==> src/rtl/sizes.sv <==
// Shared data widths and the psum type for the PE and its collector.
package sizes;

  localparam int DATA_SIZE        = 8;
  localparam int BIGGER_DATA_SIZE = 16;

  typedef logic signed [BIGGER_DATA_SIZE-1:0] psum_t;

  localparam psum_t PSUM_MAX = {1'b0, {(BIGGER_DATA_SIZE-1){1'b1}}};
  localparam psum_t PSUM_MIN = {1'b1, {(BIGGER_DATA_SIZE-1){1'b0}}};

endpackage

==> src/rtl/psum_fifo.sv <==
// First-word fall-through result FIFO; head reads as zero when empty.
module psum_fifo
  import sizes::*;
#(
  parameter int DEPTH = 4
) (
  input  logic  clk,
  input  logic  rst_n,
  input  logic  flush_i,
  input  logic  push_i,
  input  logic  pop_i,
  input  psum_t data_i,
  output psum_t data_o,
  output logic  full_o,
  output logic  empty_o
);

  localparam int AW = $clog2(DEPTH);

  psum_t         mem_q [DEPTH];
  logic [AW-1:0] wr_q, wr_d;
  logic [AW-1:0] rd_q, rd_d;
  logic [AW:0]   cnt_q, cnt_d;
  logic          push_ok;
  logic          pop_ok;

  assign empty_o = (cnt_q == '0);
  assign full_o  = (cnt_q == (AW+1)'(DEPTH));
  assign data_o  = empty_o ? '0 : mem_q[rd_q];

  // A push into a full FIFO is fine when the head leaves in the same cycle.
  assign pop_ok  = pop_i & ~empty_o;
  assign push_ok = push_i & (~full_o | pop_ok);

  always_comb begin
    wr_d  = wr_q;
    rd_d  = rd_q;
    cnt_d = cnt_q;
    if (flush_i) begin
      wr_d  = '0;
      rd_d  = '0;
      cnt_d = '0;
    end else begin
      if (push_ok) wr_d = wr_q + AW'(1);
      if (pop_ok)  rd_d = rd_q + AW'(1);
      unique case ({push_ok, pop_ok})
        2'b10:   cnt_d = cnt_q + (AW+1)'(1);
        2'b01:   cnt_d = cnt_q - (AW+1)'(1);
        default: cnt_d = cnt_q;
      endcase
    end
  end

  always_ff @(posedge clk or negedge rst_n) begin
    if (!rst_n) begin
      wr_q  <= '0;
      rd_q  <= '0;
      cnt_q <= '0;
    end else begin
      wr_q  <= wr_d;
      rd_q  <= rd_d;
      cnt_q <= cnt_d;
    end
  end

  always_ff @(posedge clk) begin
    if (push_ok && !flush_i) mem_q[wr_q] <= data_i;
  end

endmodule

==> src/rtl/psum_collector.sv <==
// Channel-reduction collector: accumulates, saturates and queues PE psums.
// Define PSUM_COLLECTOR_RELU_EN to clamp negative results to zero.
module psum_collector
  import sizes::*;
#(
  parameter int MAX_ACC    = 16,
  parameter int FIFO_DEPTH = 4
) (
  input  logic                               clk,
  input  logic                               rst_n,
  input  logic                               clear_i,
  input  logic [$clog2(MAX_ACC+1)-1:0]       num_acc_i,
  input  logic signed [BIGGER_DATA_SIZE-1:0] psum_i,
  input  logic                               psum_valid_i,
  output logic signed [BIGGER_DATA_SIZE-1:0] out_data_o,
  output logic                               out_valid_o,
  input  logic                               out_ready_i,
  output logic                               full_o,
  output logic                               busy_o,
  output logic                               overflow_o
);

  localparam int CW    = $clog2(MAX_ACC+1);
  localparam int ACC_W = BIGGER_DATA_SIZE + $clog2(MAX_ACC);
  localparam int GW    = ACC_W - BIGGER_DATA_SIZE;

  typedef logic signed [ACC_W-1:0] acc_t;

  function automatic acc_t sx(input psum_t v);
    return {{GW{v[BIGGER_DATA_SIZE-1]}}, v};
  endfunction

  function automatic psum_t sat(input acc_t s);
    if (s > sx(PSUM_MAX))      return PSUM_MAX;
    else if (s < sx(PSUM_MIN)) return PSUM_MIN;
    else                       return s[BIGGER_DATA_SIZE-1:0];
  endfunction

  logic [CW-1:0] cnt_q, cnt_d;
  logic [CW-1:0] tgt_q, tgt_d;
  acc_t          acc_q, acc_d;
  logic          ov_q, ov_d;
  logic [CW-1:0] n_req;
  logic [CW-1:0] tgt_eff;
  logic          last;
  acc_t          sum;
  psum_t         sat_v;
  psum_t         res;
  logic          push;
  logic          pop;
  logic          f_full;
  logic          f_empty;

  // Targets above MAX_ACC would outgrow the accumulator guard bits.
  always_comb begin
    n_req = num_acc_i;
    if (num_acc_i == '0)                n_req = CW'(1);
    else if (num_acc_i > CW'(MAX_ACC)) n_req = CW'(MAX_ACC);
  end

  assign tgt_eff = (cnt_q == '0) ? n_req : tgt_q;
  assign last    = (cnt_q == tgt_eff - CW'(1));
  assign sum     = (cnt_q == '0) ? sx(psum_i) : acc_q + sx(psum_i);
  assign sat_v   = sat(sum);

`ifdef PSUM_COLLECTOR_RELU_EN
  assign res = sat_v[BIGGER_DATA_SIZE-1] ? '0 : sat_v;
`else
  assign res = sat_v;
`endif

  assign push = psum_valid_i & last & ~clear_i;
  assign pop  = out_valid_o & out_ready_i;

  always_comb begin
    cnt_d = cnt_q;
    tgt_d = tgt_q;
    acc_d = acc_q;
    ov_d  = ov_q;
    if (clear_i) begin
      cnt_d = '0;
      acc_d = '0;
      ov_d  = 1'b0;
    end else if (psum_valid_i) begin
      tgt_d = tgt_eff;
      if (last) begin
        cnt_d = '0;
        acc_d = '0;
        ov_d  = ov_q | (f_full & ~pop);
      end else begin
        cnt_d = cnt_q + CW'(1);
        acc_d = sum;
      end
    end
  end

  always_ff @(posedge clk or negedge rst_n) begin
    if (!rst_n) begin
      cnt_q <= '0;
      tgt_q <= '0;
      acc_q <= '0;
      ov_q  <= 1'b0;
    end else begin
      cnt_q <= cnt_d;
      tgt_q <= tgt_d;
      acc_q <= acc_d;
      ov_q  <= ov_d;
    end
  end

  psum_fifo #(
    .DEPTH(FIFO_DEPTH)
  ) u_fifo (
    .clk    (clk),
    .rst_n  (rst_n),
    .flush_i(clear_i),
    .push_i (push),
    .pop_i  (pop),
    .data_i (res),
    .data_o (out_data_o),
    .full_o (f_full),
    .empty_o(f_empty)
  );

  assign out_valid_o = ~f_empty;
  assign full_o      = f_full;
  assign busy_o      = (cnt_q != '0);
  assign overflow_o  = ov_q;

endmodule

==> config.mk <==
export PLATFORM = asap7
export DESIGN_NAME = psum_collector
export DESIGN_NICKNAME = d
export VERILOG_FILES = /design/src/rtl/sizes.sv /design/src/rtl/psum_fifo.sv /design/src/rtl/psum_collector.sv
export SDC_FILE = /design/constraint.sdc
export NUM_CORES = 1
export LEC_CHECK = 0
export ABC_AREA = 1
export BUFFER_PORTS_ARGS = -buffer_cell BUFx2_ASAP7_75t_R
export CORE_UTILIZATION = 66
export CORNER = TC
export CTS_CLUSTER_SIZE = 25
export DETAILED_ROUTE_END_ITERATION = 10
export PLACE_DENSITY_LB_ADDON = 0.3
export SLEW_MARGIN = 40
export SYNTH_ARGS = -nofsm -noshare
export SYNTH_HDL_FRONTEND = slang
export SYNTH_SLANG_ARGS = --single-unit
==> constraint.sdc <==
# times in ps, capacitances in fF
create_clock -name clk -period 1090 [get_ports clk]
set_input_delay 54.5 -clock clk [delete_from_list [all_inputs] [get_ports clk]]
set_output_delay 54.5 -clock clk [all_outputs]
set_load 0.5 [all_outputs]
==> flow_summary.yaml <==
worst_setup_path:
  cp.required_ps: 1147
  crit_type: "reg2reg"
  arrival_ps: 632
  crit_path_start_kind: "register"
  crit_path_end_kind: "register"
  r2r_slack_ps: 515
  crit_fanout: 17
final_layout:
  drive_gt1_share_pct: 25.49
  antenna_cells: 0
  area_growth_pct: 8.219
  finalCoreUtilization_pct: 72.83
  nNetsFinal: 893
route:
  wl_mm: 1.975
  wl_per_cell_um: 2.055
  ant_nets: 0
  num_vias: 7157
  drc: 0
  drtIter0Drc: 132
  vias_per_cell: 7.447
  first_pass_iters: 4
synth:
  synth.most_common_cell: "AOI21x1"
  ys.flop_type: "DFFHQNx1"
  yosys.area.top_type: "DFFHQNx1"
  synth_area_um2: 100.2
  yosysUniqueCellTypes: 36
  synth_common_cells: "AOI21x1, AO21x1, INVx1, AND2x2, NOR2x1"
  synth_seq_cells: 102
  ys_async_sr_fraction_pct: 37.25
  yosysSeqAreaShare_pct: 32.99
  synthTopCellsByArea: "DFFHQNx1, AOI21x1, DFFASRHQNx1"
  synth.avg_cell_area_um2: 0.1256
  yosysWarningCount: 1
  synth_top_area_share_pct: 18.62
  synth_cells: 798
sta:
  rsz0062_at_grt: "false"
  fin_crit_ps: 574.7
  slew_headroom_pct: 42.81
  min_period_over_period_pct: 52.72
  setup_viol: 0
  final.setup_skew_ps: 5.900
  worstMarginPinSlew_ps: 183.0
  slew_violations: 0
  fmax_mhz: 1740
  timing_hold_violations_final: 0
  tns_ps: 0
power_and_ir_drop:
  cellPowerDensity_nw_per_um2: 5202
  p_leak_nw: 87.04
  ir_drop_mv: 1.399
die:
  ios: 46
  row_count: 45
  dieWidth_um: 14.32
  die_area_um2: 205.1
  coreArea_um2: 148.9
  initial_core_util_pct: 67.30
  dieHeight_um: 14.32
cts:
  clock_sinks: 102
  post_cts_resized: 0
  cts_made_buffers: 9
  clk_latency_ps: 70
  cts_htree_levels: 3
  cts_tree: "done"
  cts_buffer_depth: 2
  cts.clk_slew.worst_paths_ps: 32
  clockRootBuffer: "BUFx4"
run_status:
  status: "finished clean"
placed_design:
  hpwl_mm: 1.497
  numPortBuffers: 45
  place.gp.congestion: 0.5847
flow_run:
  drv_cap: 0
grt:
  track_usage_pct: 11.89
  grt_pass1_vias: 6904
  grt_max_degree: 39
  grt_pass1_wl_mm: 3.226
  grt_overflow: 0
min_path:
  hp-class: "in2async"
## sequential cells by signal (all words and copies together) (netlist names)
signal        flops
acc_q            20
cnt_q             5
overflow_o        1
tgt_q             5
u_fifo.cnt_q      3
u_fifo.mem_q     64
u_fifo.rd_q       2
u_fifo.wr_q       2
## worst paths after layout
kind                                  endpoint  depth (start not counted)           startpoint
setup reg to reg           u_fifo.mem_q[0][15]                         14             cnt_q[1]
min in group clk               u_fifo.cnt_q[1]                          3              clear_i
hold / removal                        tgt_q[1]                          3                rst_n
hold reg to reg            u_fifo.mem_q[3][12]                          2  u_fifo.mem_q[3][12]
max in group asynchronous             acc_q[5]                          4                rst_n
setup / recovery           u_fifo.mem_q[0][15]                         14             cnt_q[1]
## timing repair
item,CTS,global route
hold endpoints to repair,0,9
setup buffers,0,0
hold buffers,0,3
## cell usage in the layout, fill, tap and decap left out, types with 9 or more instances in the layout
master	count
AND2x2	83
AND3x1	9
AO21x1	103
AO32x1	25
AOI21x1	124
BUFx2	48
BUFx4	9
DFFASRHQNx1	38
DFFHQNx1	64
INVx1	85
NAND2x1	41
NOR2x1	67
OA21x2	11
OAI21x1	36
TIEHIx1	38
XNOR2x2	14
XOR2x2	16
## stage by stage
stage	cell area [um^2]	total power (W)	hold slack, ps	std cells	setup slack (ps)
final	108.5	0.0005643	4.065	961	515.3
after detailed placement	105.2	0.0004945	65.28	940	528.1
after floorplan	101.9	0.0004430	33.34	835	635.8
after CTS	107.9	0.0005630	3.074	956	525.7
after global routing	108.5	0.0005829	0.3860	961	502.6
after global placement	104.3	0.0004846	64.45	933	446.5
## kinds of logic after synthesis
group | share of synthesized area (%)
AOI/OAI and AO/OA | 33.00
and+or+nand+nor | 21.06
buffers and inverters | 7.767
DFF | 32.99
xor gates and xnor gates | 4.800
adders and majority gates | 0.3345
other | 0.04364
## critical path, cell delays in order, from the launching register on
cell         delay [ps]
DFFASRHQNx1          92
NAND2x2              46
NOR2x1               78
AOI21x1              39
NAND3x1              30
NAND2x1              22
NOR2x1               14
OAI21x1              30
NOR2x2               31
NAND2x2              23
NOR2x1               22
NAND2x2              44
INVx4                44
NOR2x1               18
AO21x1               19
## report_power, final
part | internal [W] | leakage [nW] | switching [W]
combinational | 0.000134 | 64.9 | 0.000206
sequential | 0.000134 | 19.5 | 0.0000190
clock | 0.0000283 | 2.68 | 0.0000433
## layout make-up
cell class | count | area (um^2)
clock inverters | 6 | 1.283
tie cells | 38 | 1.662
multi-input cells | 565 | 59.34
flip-flops and latches | 102 | 33.07
well taps | 90 | 2.624
clock buffers | 10 | 1.356
inverters | 92 | 4.243
fillers | 727 | 40.46
repair buffers | 58 | 4.899
## layer usage
layer | wire [um] | part of all wire [%] | GRT usage [%] | vias up
M6 | 1 | 0.051 | 0 | 0
M4 | 194 | 9.8 | 2.084 | 52
M2 | 672 | 34 | 26.05 | 3885
M1 | - | - | - | 2752
M7 | 0 | 0 | 0 | -
M5 | 52 | 2.6 | 2.969 | 2
M3 | 1054 | 53 | 26.16 | 466
(Power assumes the default switching activity.)
